File: config.mk
export PLATFORM = ihp-sg13g2
export DESIGN_NAME = press_generator_flat
export DESIGN_NICKNAME = d
export VERILOG_FILES = /design/src/rtl/press_generator_if.sv /design/src/rtl/press_generator.sv /design/src/flat_wrapper.sv
export SDC_FILE = /design/constraint.sdc
export NUM_CORES = 1
export LEC_CHECK = 0
export BUFFER_PORTS_ARGS = -buffer_cell sg13g2_buf_4
export CAP_MARGIN = 5
export CORE_AREA = 17 17 80 83
export DETAILED_ROUTE_END_ITERATION = 16
export DIE_AREA = 0 0 97 100
export GPL_TIMING_DRIVEN = 0
export HOLD_SLACK_MARGIN = 0.03
export SLEW_MARGIN = 20
export SYNTH_ARGS = -nofsm -noshare
export SYNTH_HDL_FRONTEND = slang
export SYNTH_SLANG_ARGS = --single-unit
export TNS_END_PERCENT = 1
File: constraint.sdc
create_clock -name clk -period 1.2 [get_ports clk]
set_clock_uncertainty 0.15 [all_clocks]
set_input_delay 0.06 -clock clk [delete_from_list [all_inputs] [get_ports clk]]
set_output_delay 0.06 -clock clk [all_outputs]
set_load 0.02 [all_outputs]
File: src/rtl/press_generator_if.sv
// Request/press interface between a press requester (master) and press_generator (slave).
interface press_generator_if #(
  parameter int QUEUE_DEPTH = 3
);
  localparam int PW = $clog2(QUEUE_DEPTH + 1);

  logic          press_req;
  logic          button_out;
  logic          busy;
  logic [PW-1:0] pending;
  logic          overflow;

  modport master (
    output press_req,
    input  button_out,
    input  busy,
    input  pending,
    input  overflow
  );

  modport slave (
    input  press_req,
    output button_out,
    output busy,
    output pending,
    output overflow
  );
endinterface

File: src/rtl/press_generator.sv
// Turns single-cycle press requests into held button presses (HOLD high, then at
// least GAP low), queueing requests that arrive mid-press in a saturating counter.
module press_generator #(
  parameter int HOLD_CYCLES = 3,
  parameter int GAP_CYCLES  = 2,
  parameter int QUEUE_DEPTH = 3
) (
  input  logic              clk,
  input  logic              reset,
  press_generator_if.slave  bus
);
  localparam int MAX_CYCLES = (HOLD_CYCLES > GAP_CYCLES) ? HOLD_CYCLES : GAP_CYCLES;
  localparam int TW         = $clog2(MAX_CYCLES + 1);
  localparam int PW         = $clog2(QUEUE_DEPTH + 1);

  localparam logic [1:0] S_IDLE = 2'd0;
  localparam logic [1:0] S_HOLD = 2'd1;
  localparam logic [1:0] S_GAP  = 2'd2;

  localparam logic [TW-1:0] HOLD_LOAD  = TW'(HOLD_CYCLES - 1);
  localparam logic [TW-1:0] GAP_LOAD   = TW'(GAP_CYCLES - 1);
  localparam logic [PW-1:0] QUEUE_FULL = PW'(QUEUE_DEPTH);

  logic [1:0]    state_q,    state_d;
  logic [TW-1:0] timer_q,    timer_d;
  logic [PW-1:0] pending_q,  pending_d;
  logic          button_q,   button_d;
  logic          overflow_q, overflow_d;

  logic timer_done;
  logic gap_exit;
  logic dequeue;
  logic queueing;

  assign timer_done = (timer_q == '0);
  assign gap_exit   = (state_q == S_GAP) && timer_done;
  assign dequeue    = gap_exit && (pending_q != '0);
  // A request on an empty-queue GAP exit starts the next press directly, like IDLE.
  assign queueing   = (state_q != S_IDLE) && !(gap_exit && (pending_q == '0));

  // NOTE: every always_comb output gets a default first so no path infers a latch.
  always_comb begin
    state_d    = state_q;
    timer_d    = timer_q;
    pending_d  = pending_q;
    button_d   = button_q;
    overflow_d = 1'b0;

    case (state_q)
      S_IDLE: begin
        if (bus.press_req) begin
          state_d  = S_HOLD;
          button_d = 1'b1;
          timer_d  = HOLD_LOAD;
        end
      end
      S_HOLD: begin
        if (!timer_done) begin
          timer_d = timer_q - TW'(1);
        end else begin
          state_d  = S_GAP;
          button_d = 1'b0;
          timer_d  = GAP_LOAD;
        end
      end
      S_GAP: begin
        if (!timer_done) begin
          timer_d = timer_q - TW'(1);
        end else if (pending_q != '0 || bus.press_req) begin
          state_d  = S_HOLD;
          button_d = 1'b1;
          timer_d  = HOLD_LOAD;
        end else begin
          state_d = S_IDLE;
        end
      end
      default: begin
        state_d  = S_IDLE;
        button_d = 1'b0;
        timer_d  = '0;
      end
    endcase

    if (queueing) begin
      // A request on a dequeue edge cancels out and can never overflow.
      unique case ({bus.press_req, dequeue})
        2'b10: begin
          if (pending_q == QUEUE_FULL) overflow_d = 1'b1;
          else                         pending_d  = pending_q + PW'(1);
        end
        2'b01:   pending_d = pending_q - PW'(1);
        default: pending_d = pending_q;
      endcase
    end
  end

  // NOTE: state registers use non-blocking assignments so every flop samples pre-edge values.
  always_ff @(posedge clk or negedge reset) begin
    if (!reset) begin
      state_q    <= S_IDLE;
      timer_q    <= '0;
      pending_q  <= '0;
      button_q   <= 1'b0;
      overflow_q <= 1'b0;
    end else begin
      state_q    <= state_d;
      timer_q    <= timer_d;
      pending_q  <= pending_d;
      button_q   <= button_d;
      overflow_q <= overflow_d;
    end
  end

  assign bus.button_out = button_q;
  assign bus.busy       = (state_q != S_IDLE);
  assign bus.pending    = pending_q;
  assign bus.overflow   = overflow_q;
endmodule

File: src/flat_wrapper.sv
// flat-port wrapper written by rule: the top's interface ports become plain ports
module press_generator_flat 
#(
  parameter int HOLD_CYCLES = 3,
  parameter int GAP_CYCLES  = 2,
  parameter int QUEUE_DEPTH = 3
)
  (clk, reset, bus_press_req, bus_button_out, bus_busy, bus_pending, bus_overflow);
  press_generator_if #(.QUEUE_DEPTH(QUEUE_DEPTH)) bus_i ();
  input  logic clk;
  input  logic reset;
  input wire logic [$bits(bus_i.press_req)-1:0] bus_press_req;
  output wire logic [$bits(bus_i.button_out)-1:0] bus_button_out;
  output wire logic [$bits(bus_i.busy)-1:0] bus_busy;
  output wire logic [$bits(bus_i.pending)-1:0] bus_pending;
  output wire logic [$bits(bus_i.overflow)-1:0] bus_overflow;
  assign bus_i.press_req = bus_press_req;
  assign bus_button_out = bus_i.button_out;
  assign bus_busy = bus_i.busy;
  assign bus_pending = bus_i.pending;
  assign bus_overflow = bus_i.overflow;
  press_generator #(.HOLD_CYCLES(HOLD_CYCLES), .GAP_CYCLES(GAP_CYCLES), .QUEUE_DEPTH(QUEUE_DEPTH)) u_core (.clk(clk), .reset(reset), .bus(bus_i));
endmodule
* Word-level counts from Yosys, hierarchy flattened
Cells that the tools add are included.
** Word-level totals
- Bits in registers :: 8
- Bits of input ports :: 3
- Output and inout bits :: 5
- Logic and storage cells :: 55
** Operators by class
- Add/subtract/negate cells :: 3
- Equal/unequal tests :: 11
- Multiplexer cells :: 20
- Reduce and logical (&&, ||, !) cells :: 16
** Operators with widths (count)
- $mux 2 :: 8
- $pmux 2 s3 :: 2
- $mux 1 :: 8
- $eq 2x2->1 const B :: 3
- $logic_not 2->1 :: 3
- $ne 2x2->1 const B :: 3
- $reduce_and 3->1 :: 2
- $reduce_bool 2->1 :: 3
- $eq 2x1->1 const B :: 2
- $logic_and 1x1->1 :: 4
- $ne 2x1->1 const B :: 2
- $pmux 2 s2 :: 1
- $reduce_and 4->1 :: 1
- $sub 2x1->2 const B :: 2
- $ne 3x3->1 const B :: 1
- $pmux 1 s3 :: 1
- $add 2x1->2 const B :: 1
- $reduce_and 2->1 :: 1
- $logic_not 1->1 :: 1
- $logic_or 1x1->1 :: 1

* Depth between registers and ports, before layout
Gate-level depths: netlist (run 1).
- Depth after elaboration :: 6
- Depth in mapped cells :: 5
- Gate-level depth less buffers :: 4

* Worst setup path before layout (run 1)
OpenSTA, ideal clock, no wires.
- Path kind :: reg-to-reg
- From :: reg u_core.pending_q[0], in the netlist u_core.bus.pending[0]
- To :: reg u_core.pending_q[0], in the netlist u_core.bus.pending[0]
- Setup time :: 0.119 ns
- Arrival :: 0.677 ns
- Required time :: 0.931 ns
- Slack :: 0.254 ns
- Cell stages (with the launch flop) :: 5
- Path buffers :: 0
- Period minus slack after synthesis :: 0.946 ns
- Cells stage by stage :: dfrbpq_1 > nand2_1 > or3_1 > and3_1 > a21o_1
** Between the ends
- Word-level cells in the longest chain between the ends :: 5
- Elaborated cells between the ends (all ways) :: 16
- Those cells by class :: add/sub: 2; eq/ne: 4; mux: 2; reduce/logical: 8
** RTL lines
- start, declared :: RTL line press_generator.sv:26 : logic [PW-1:0] pending_q, pending_d;
- start signal, assigned :: RTL line press_generator.sv:108 : pending_q <= pending_d;
- $reduce_bool 2->1 / $logic_not 2->1 (equally long branches) :: RTL line press_generator.sv:37, press_generator.sv:39
- $logic_and 1x1->1, on equally long branches :: RTL line press_generator.sv:37, press_generator.sv:39
- $eq 2x2->1, or another cell as far along :: RTL line press_generator.sv:86 : unique case ({bus.press_req, dequeue})
- $ne 2x2->1 (no line), or another cell as far along
- $reduce_and 3->1 (no line)
Several ways; a longest one is shown, not always the timed one. The select of a mux whose other input is x is not followed.
A chain may end at the register's enable or synchronous reset.

* Worst setup path after layout (run 1)
- From :: reg u_core.state_q[0]
- To :: reg u_core.timer_q[1]
** Between the ends
- Word-level cells in the longest chain between the ends :: 3
- Elaborated cells between the ends (all ways) :: 7
- Those cells by class :: eq/ne: 4; mux: 1; reduce/logical: 2
** RTL lines
- start, declared :: RTL line press_generator.sv:24 : logic [1:0] state_q, state_d;
- start signal, assigned :: RTL line press_generator.sv:106 : state_q <= state_d;
- $eq 2x2->1 / $logic_not 2->1 (equally long branches) :: RTL line press_generator.sv:49 : case (state_q)
- $ne 3x3->1 (no line) / $ne 2x2->1 (equally long branches)
- $reduce_and 2->1 (no line)
- end signal, assigned :: RTL line press_generator.sv:107 : timer_q <= timer_d;
- end, declared :: RTL line press_generator.sv:25 : logic [TW-1:0] timer_q, timer_d;
Several ways; a longest one is shown, not always the timed one.

==> results of run 1 <==
## what timing repair did
item / CTS / global route
endpoints found under the setup margin: 0 / 3
hold endpoints to repair: 10 / 0
resized for setup: 0 / 1
hold buffers: 2 / 0
## synth_stat cells, drive strengths merged, types with 2 or more instances
master  count  area, µm²
a21o        2      25.40
a21oi       5      45.36
buf         2      38.10
dfrbpq      8      391.9
inv         4      21.77
nand2       2      14.52
nand2b      7      63.50
nand3b      4      50.80
nor2        6      43.55
o21ai       6      54.43
## logic make-up (layout without fill, tap and decap cells)
| family | after synthesis | in the layout | share of synthesized area (%) |
|---|---|---|---|
| buffers and inverters | 6 | 20 | 7.174 |
| AO/OA/AOI/OAI | 13 | 13 | 15.00 |
| AND/OR/NAND/NOR | 26 | 26 | 30.87 |
| flip-flops | 8 | 8 | 46.96 |
## metal layers
layer   track usage, %  wire (µm)  vias to the layer above
Metal2           6.393        688                      179
Metal4               0         23                        0
Metal5               0          0                        -
Metal1               -          -                      215
Metal3           3.456        628                        4
## layout make-up
cell class              count  area [µm²]  area share [%]
plain buffers               2       38.10           3.763
flip-flops and latches      8       391.9           38.71
multi-input cells          39       382.8           37.81
inverters                   4       21.77           2.151
repair buffers             11       150.6           14.87
clock buffers               3       27.22           2.688
## power by group
part / switching, µW / internal (µW) / total (µW)
clock network: 52.3 / 49.3 / 102
logic: 236 / 276 / 512
registers: 78.5 / 523 / 602
total: 367 / 849 / 1220
## stage by stage
stage	util [%]	instance area, µm²
floorplan	-	834.6
global placement	24.81	936.2
detailed placement	25.19	950.7
CTS	26.78	1011
global route	26.83	1012
finish	26.83	1012
## worst max path at each step
stage / from / endpoint / depth (start not counted)
floorplan: u_core.bus.pending[0] / u_core.bus.pending[0] / 4
global placement: u_core.timer_q[0] / u_core.timer_q[1] / 4
detailed placement: u_core.state_q[1] / u_core.bus.pending[0] / 6
CTS: u_core.state_q[1] / u_core.bus.pending[0] / 6
global route: u_core.state_q[0] / u_core.bus.pending[0] / 6
finish: u_core.state_q[0] / u_core.timer_q[1] / 6
## worst max-delay path: stages, from the launching register on
cell	delay (ns)
dfrbpq_1	0.22
buf_4	0.11
buf_1	0.15
nand2b_1	0.11
a21oi_1	0.06
a21o_1	0.11
o21ai_1	0.07
## state kept, by name (all words and copies together), names as in the netlist
register and count:
u_core.timer_q 2, u_core.bus.button_out 1, u_core.bus.pending 2, u_core.bus.overflow 1
u_core.state_q 2
==> reports/results.tsv, run 1 <==
metric	value	unit
fillCellCount	261	
status	completed	
startpoint_type	flip-flop	
hold_slack	0.1920	ns
num_vias	398	
holdPathEnd	u_core.bus.button_out	
cts_setup_buffers	0	
gr-total-overflow	0	
drive_gt1_share	20.90	%
first_pass_iters	4	
crit_fanout	8	
viasPerCell	5.940	
cp.required	1.08	ns
grt_use_total	2.351	%
die_w	97	µm
setup_tns	0	ns
hold_class	reg2reg	
layout_common_cells	buf_4 (8), dfrbpq_1 (8), nand2b_1 (7), nor2_1 (6), o21ai_1 (6)	
hold_depth	2	
ff2ff_setup_slack	0.1	ns
synth_nets	56	
syn_to_final_growth	21.30	%
die_area	9700	µm²
p_total	1215	µW
clock_latency	0.15	ns
cp_data_arrival_time	0.98	ns
hp-start	u_core.bus.button_out	
ant_nets	0	
place_hpwl	1023	µm
path_clk_slew	0.04	ns
taps	0	
yosysUniqueCellTypes	18	
io_buffer_count	7	
slew_headroom	93.56	%
final_nets	72	
antenna_found_initial	0	
drt-wirelength-per-cell	20.01	µm
yosys_most_used_dff	dfrbpq_1	
rsz0062_at_grt	no	
cts_tree	done	
r2r_cells	6	
place_congestion	0.4509	
ys.warnings.count	1	
timing.rr.start	u_core.state_q[0]	
num_rows	16	
drc	0	
finalHoldViolCount	0	
maxCapViolCount	0	
final_max_slew_viol_count	0	
diodes	0	
dp.cells	62	
cts.path.max_buffers	2	
grt_max_degree	9	
p_leak	0.1772	µW
vdd_ir_drop_max	0.002433	V
dr.first_iter.drc_count	36	
initial_core_util	22.12	%
r2r-end	u_core.timer_q[1]	
drv_fanout	0	
numCtsBuffers	3	
grt_pass1_vias	421	
endpoint_kind	flip-flop	
drt-total-wl	1341	µm
core	3774	µm²
crit_type	reg2reg	
finalCritPeriodShare	91.69	%
worstMarginPinSlew	0.1615	ns
grt_first_pass_wirelength	2404	µm
synthCells	53	
worst_slack	0.09967	ns
cts-root-buf	buf_2	
period_needed	1.100	ns
setup_violations	0	
pre_cts_ws	0.1059	ns
chipHeight	100	µm
cts_max_level	1	
clock-sinks	8	
p_per_area	1200	nW/µm²
final_cells	67	
io_pins	8	
synth_seq_cells	8	
postSynthAreaPerCell	15.75	µm²
netlist_area	834.6	µm²
fmax	908.8	MHz
yosysSeqAreaShare	46.96	%
(Power assumes the default switching activity.)
==> run 2: changes to the inputs <==
Settings changed: CTS_BUF_LIST from default to sg13g2_buf_8 sg13g2_buf_16.
==> run 2 against run 1 <==
Flip-flop and latch count stayed put; sequential share of layout area fell by 1.6 points; core utilization up 1.2 points; sequential power is essentially flat; worst setup slack gained 0.0084 ns; critical path type unchanged; highest routed layer unchanged.
==> reports/results.tsv, run 2 (synthesis gave the netlist of run 1 again) <==
metric	value	unit	change
critPathMaxStageDelay	0.21	ns	was 0.22 ns
status	completed		unchanged
first_pass_iters	4		unchanged
fin_util	27.98	%	was 26.83%
drv_fanout	0		unchanged
final_max_slew_viol_count	0		unchanged
p_leak	0.1760	µW	was 0.1772 µW
syn_to_final_growth	26.52	%	was 21.30%
taps	0		unchanged
final_nets	72		unchanged
vdd_ir_drop_max	0.005002	V	was 0.002433 V
clock-sinks	8		unchanged
dpl_cell_area	950.7	µm²	unchanged
place_congestion	0.4509		unchanged
cts.path.max_buffers	2		unchanged
fillCellCount	257		was 261
grt_pass1_vias	421		unchanged
chipHeight	100	µm	unchanged
maxCapViolCount	0		unchanged
endpoint_kind	flip-flop		unchanged
finalHoldViolCount	0		unchanged
grt_max_degree	9		unchanged
swShare	27.97	%	was 30.16%
crit_type	reg2reg		unchanged
io_buffer_count	7		unchanged
core	3774	µm²	unchanged
antenna_found_initial	0		unchanged
io_pins	8		unchanged
grt_use_total	2.351	%	unchanged
diodes	0		unchanged
cp_data_arrival_time	0.94	ns	was 0.98 ns
drc	0		unchanged
cp.required	1.05	ns	was 1.08 ns
switchingPower	382.6	µW	was 366.6 µW
p_per_area	1295	nW/µm²	was 1200 nW/µm²
slew_headroom	93.55	%	was 93.56%
hold_class	reg2reg		unchanged
cts_max_level	1		unchanged
worst_slack	0.1081	ns	was 0.09967 ns
clock_latency	0.12	ns	was 0.15 ns
grt_first_pass_wirelength	2404	µm	unchanged
internal_power	984.9	µW	was 848.6 µW
rsz0062_at_grt	no		unchanged
multi_input_area	382.8	µm²	unchanged
numCtsBuffers	3		unchanged
register_area	391.9	µm²	unchanged
cp_cell_sequence	buf_4 > buf_1 > nand2b_1 > a21oi_1 > a21o_1 > o21ai_1		unchanged
dr.first_iter.drc_count	79		was 36
drt-total-wl	1340	µm	was 1341 µm
die_w	97	µm	unchanged
finalCritPeriodShare	90.99	%	was 91.69%
period_needed	1.092	ns	was 1.100 ns
startpoint_type	flip-flop		unchanged
ant_nets	0		unchanged
path_clk_slew	0.02	ns	was 0.04 ns
layout_common_cells	buf_4 (8), dfrbpq_1 (8), nand2b_1 (7), nor2_1 (6), o21ai_1 (6)		unchanged
num_rows	16		unchanged
pwr-share-seq	44.1	%	was 49.5%
pre_cts_ws	0.1059	ns	unchanged
comb_power_share	37.5	%	was 42.1%
crit_path_top_delay_cell	dfrbpq_1		unchanged
crit_fanout	8		unchanged
drt-wirelength-per-cell	20.00	µm	was 20.01 µm
fmax	915.8	MHz	was 908.8 MHz
drive_gt1_share	20.90	%	unchanged
initial_core_util	22.12	%	unchanged
cts_tree	done		unchanged
clockPowerShare	18.4	%	was 8.4%
viasPerCell	5.985		was 5.940
num_vias	401		was 398
setup_violations	0		unchanged
postLayoutCellArea	1056	µm²	was 1012 µm²
gr-total-overflow	0		unchanged
worstMarginPinSlew	0.1617	ns	was 0.1615 ns
place_hpwl	1023	µm	unchanged
cts-root-buf	buf_8		was buf_2
setup_tns	0	ns	unchanged
die_area	9700	µm²	unchanged
p_total	1368	µW	was 1215 µW
==> run 2: path summary, 6_finish.rpt <==
kind / endpoint / depth (start not counted) / start / slack [ns]
worst min-delay path: u_core.bus.button_out / 2 / u_core.bus.button_out / 0.19
worst min register to register: u_core.bus.button_out / 2 / u_core.bus.button_out / 0.19
max in group asynchronous: u_core.bus.pending[0] / 2 / reset / 0.50
worst max register to register: u_core.timer_q[1] / 6 / u_core.state_q[0] / 0.11
worst max-delay path: u_core.timer_q[1] / 6 / u_core.state_q[0] / 0.11
min in group asynchronous: u_core.bus.button_out / 2 / reset / 0.38
==> run 2: power groups by stage <==
stage	combinational (µW)	sequential, µW	clock (µW)
floorplan	323	619	0
global placement	487	607	0
detailed placement	507	610	0
CTS	514	607	256
global route	581	624	269
finish	513	604	251
==> run 2: what timing repair did <==
action / in CTS / in global routing
hold endpoints to repair: 10 / 0
endpoints found under the setup margin: 0 / 3
setup buffers: 0 / 0
gates resized for setup: 0 / 1
hold buffers: 2 / 0
==> run 2: stage by stage <==
step                cells  hold slack [ns]
floorplan              53         0.007008
global placement       60           0.1099
detailed placement     62           0.1138
CTS                    67           0.1923
global route           67           0.2199
finish                 67           0.1870
==> run 2: area by class of cell <==
type | count | area share [%]
Inverter | 4 | 2.062
Clock buffer | 3 | 6.701
Sequential cell | 8 | 37.11
Timing Repair Buffer | 11 | 14.26
Buffer | 2 | 3.608
Multi-Input combinational cell | 39 | 36.25
==> run 2: worst max-delay path, delay by kind of cell (launching register included) <==
family                 cells  cell delay [ns]
flip-flops                 1             0.21
AO/OA/AOI/OAI              3             0.24
AND/OR/NAND/NOR            1             0.11
buffers and inverters      2             0.26
==> run 2: metal layers <==
metal / GRT usage (%) / routed length, µm
Metal4: 0 / 5
Metal3: 3.456 / 620
Metal2: 6.393 / 714
Metal5: 0 / 0
==> run 3: changes to the inputs <==
Settings changed: PLACE_DENSITY from default to 0.35, SETUP_SLACK_MARGIN from default to 0.4.
==> run 3 against run 2 <==
The run now ends with negative hold slack unresolved; critical endpoint unchanged; largest power group unchanged; largest cell class is now multi-input combinational cells; cell area up 8.1%; maximum frequency up 12%; core utilization up 2.3 points; flip-flop and latch count unchanged; count of clock-buffer cells in the layout unchanged; critical path type unchanged; register-to-register slack better by 0.12 ns; hold slack worse by 0.20 ns.
==> reports/results.tsv, run 3 (synthesis gave the netlist of run 1 again) <==
metric	value	unit	change
hold_class	in2reg		was reg2reg
antenna_found_initial	0		unchanged
cp_num_buf_inv	2		unchanged
path_common_cell	o21ai_1		
vdd_ir_drop_max	0.005664	V	was 0.005002 V
layout_commonest_cell	buf_4		
clockPowerShare	17.5	%	was 18.4%
syn_to_final_growth	36.74	%	was 26.52%
hold_slack	-0.01266	ns	was 0.1870 ns
path_depth	6		unchanged
switchingPower	413.5	µW	was 382.6 µW
critPathMaxStageDelay	0.18	ns	was 0.21 ns
cts.path.max_buffers	2		unchanged
critical_path.top_delay_family	simple AND/OR/NAND/NOR gates		was buffers and inverters
layout_common_cells	buf_4 (8), nor2_1 (6), o21ai_1 (6), nand2b_1 (6)		was buf_4 (8), dfrbpq_1 (8), nand2b_1 (7), nor2_1 (6), o21ai_1 (6)
final_max_slew_viol_count	0		unchanged
fin_util	30.24	%	was 27.98%
chipHeight	100	µm	unchanged
ant_nets	0		unchanged
cp_data_arrival_time	0.82	ns	was 0.94 ns
grt_use_total	2.574	%	was 2.351%
dpl_cell_area	952.6	µm²	was 950.7 µm²
crit_path_top_delay_cell	dfrbpq_1		unchanged
drive_gt1_share	28.57	%	was 20.90%
final_nets	74		was 72
first_pass_iters	4		unchanged
num_rows	16		unchanged
metal2_length	915	µm	was 714 µm
startpoint_type	flip-flop		unchanged
place_congestion	0.4455		was 0.4509
slew_headroom	94.19	%	was 93.55%
drt-total-wl	1514	µm	was 1340 µm
swShare	27.77	%	was 27.97%
r2r_cells	6		unchanged
drv_fanout	0		unchanged
path_clk_slew	0.02	ns	about the same
diodes	0		unchanged
hp-start	bus_press_req		was u_core.bus.button_out
ff2ff_setup_slack	0.23	ns	was 0.11 ns
r2r-end	u_core.timer_q[1]		unchanged
cp.required	1.05	ns	about the same
p_per_area	1305	nW/µm²	was 1295 nW/µm²
startpoint	u_core.state_q[1]		was u_core.state_q[0]
core	3774	µm²	unchanged
drc	0		unchanged
comb_power_share	41.1	%	was 37.5%
clock_latency	0.12	ns	about the same
finalCritPeriodShare	81.19	%	was 90.99%
fmax	1026	MHz	was 915.8 MHz
endpoint_kind	flip-flop		unchanged
p_leak	0.1715	µW	was 0.1760 µW
grt_pass1_vias	414		was 421
cp_cell_sequence	buf_8 > buf_16 > o21ai_1 > nand2b_1 > nand2b_2 > o21ai_1		was buf_4 > buf_1 > nand2b_1 > a21oi_1 > a21o_1 > o21ai_1
cts_hold_buffers	1		was 2
maxCapViolCount	0		unchanged
viasPerCell	5.543		was 5.985
numCtsBuffers	3		unchanged
die_area	9700	µm²	unchanged
period_needed	0.9743	ns	was 1.092 ns
clock-sinks	8		unchanged
taps	0		unchanged
wl_metal4	0	µm	was 5 µm
status	finished with violations		was completed
worstMarginPinSlew	0.1457	ns	was 0.1617 ns
io_pins	8		unchanged
initial_core_util	22.12	%	unchanged
die_w	97	µm	unchanged
crit_fanout	5		was 8
io_buffer_count	7		unchanged
num_vias	388		was 401
cts_tree	done		unchanged
cts-root-buf	buf_8		unchanged
dr.first_iter.drc_count	22		was 79
grt_first_pass_wirelength	2527	µm	was 2404 µm
timing.rr.start	u_core.state_q[1]		was u_core.state_q[0]
crit_type	reg2reg		unchanged
pwr-share-seq	41.4	%	was 44.1%
gr-total-overflow	0		unchanged
worstSetupEndpoint	u_core.timer_q[1]		unchanged
setup_violations	0		unchanged
cts_max_level	1		unchanged
rsz0062_at_grt	yes		was no
drt-wirelength-per-cell	21.63	µm	was 20.00 µm
finalHoldViolCount	1		was 0
grt_max_degree	9		unchanged
place_hpwl	1137	µm	was 1023 µm
postLayoutCellArea	1141	µm²	was 1056 µm²
setup_tns	0	ns	unchanged
internal_power	1076	µW	was 984.9 µW
wl_metal3	599	µm	was 620 µm
violations	negative hold slack		
-- run 3: cell type report --
class / count / area (µm²)
Timing Repair Buffer: 13 / 208.7
Inverter: 4 / 21.77
Fill cell: 256 / 2633
Sequential cell: 8 / 397.4
Multi-Input combinational cell: 39 / 399.2
Buffer: 2 / 38.10
Clock inverter: 1 / 5.443
Clock buffer: 3 / 70.76
-- run 3: worst min path at each step --
stage | end | slack (ns) | cells after the start
after CTS | u_core.bus.overflow | -0.01 | 2
after global routing | u_core.bus.overflow | -0.008 | 2
final | u_core.bus.overflow | -0.01 | 2
after floorplan | u_core.bus.button_out | 0.007 | 0
after global placement | u_core.bus.overflow | 0.12 | 2
after detailed placement | u_core.bus.overflow | 0.12 | 2
-- run 3: what timing repair did --
action | CTS | global route
pin swaps | 1 | 0
setup buffers | 3 | 0
setup endpoints to repair | 9 | 9
hold endpoints to repair | 10 | 1
resized for setup | 9 | 2
cloned | 0 | 0
-- run 3: metrics by stage --
step / total power, µW / setup WS [ns] / std cells
after floorplan: 944.7 / 0.3168 / 53
final: 1489 / 0.2257 / 70
after detailed placement: 1128 / 0.08868 / 62
after CTS: 1494 / 0.2088 / 70
after global placement: 1119 / 0.1861 / 60
after global routing: 1576 / 0.1790 / 70
-- run 3: power by group through the flow --
stage / clock [µW] / sequential, µW / combinational (µW)
floorplan: 0 / 621 / 323
global placement: 0 / 614 / 506
detailed placement: 0 / 613 / 515
CTS: 267 / 617 / 611
global route: 278 / 629 / 670
finish: 261 / 617 / 611
-- run 3: per-layer routing --
layer | part of all wire, % | up-vias | GRT usage, %
Metal5 | 0 | - | 0
Metal4 | 0 | 0 | 0
Metal3 | 40 | 0 | 3.532
Metal2 | 60 | 166 | 7.352
Metal1 | - | 222 | -
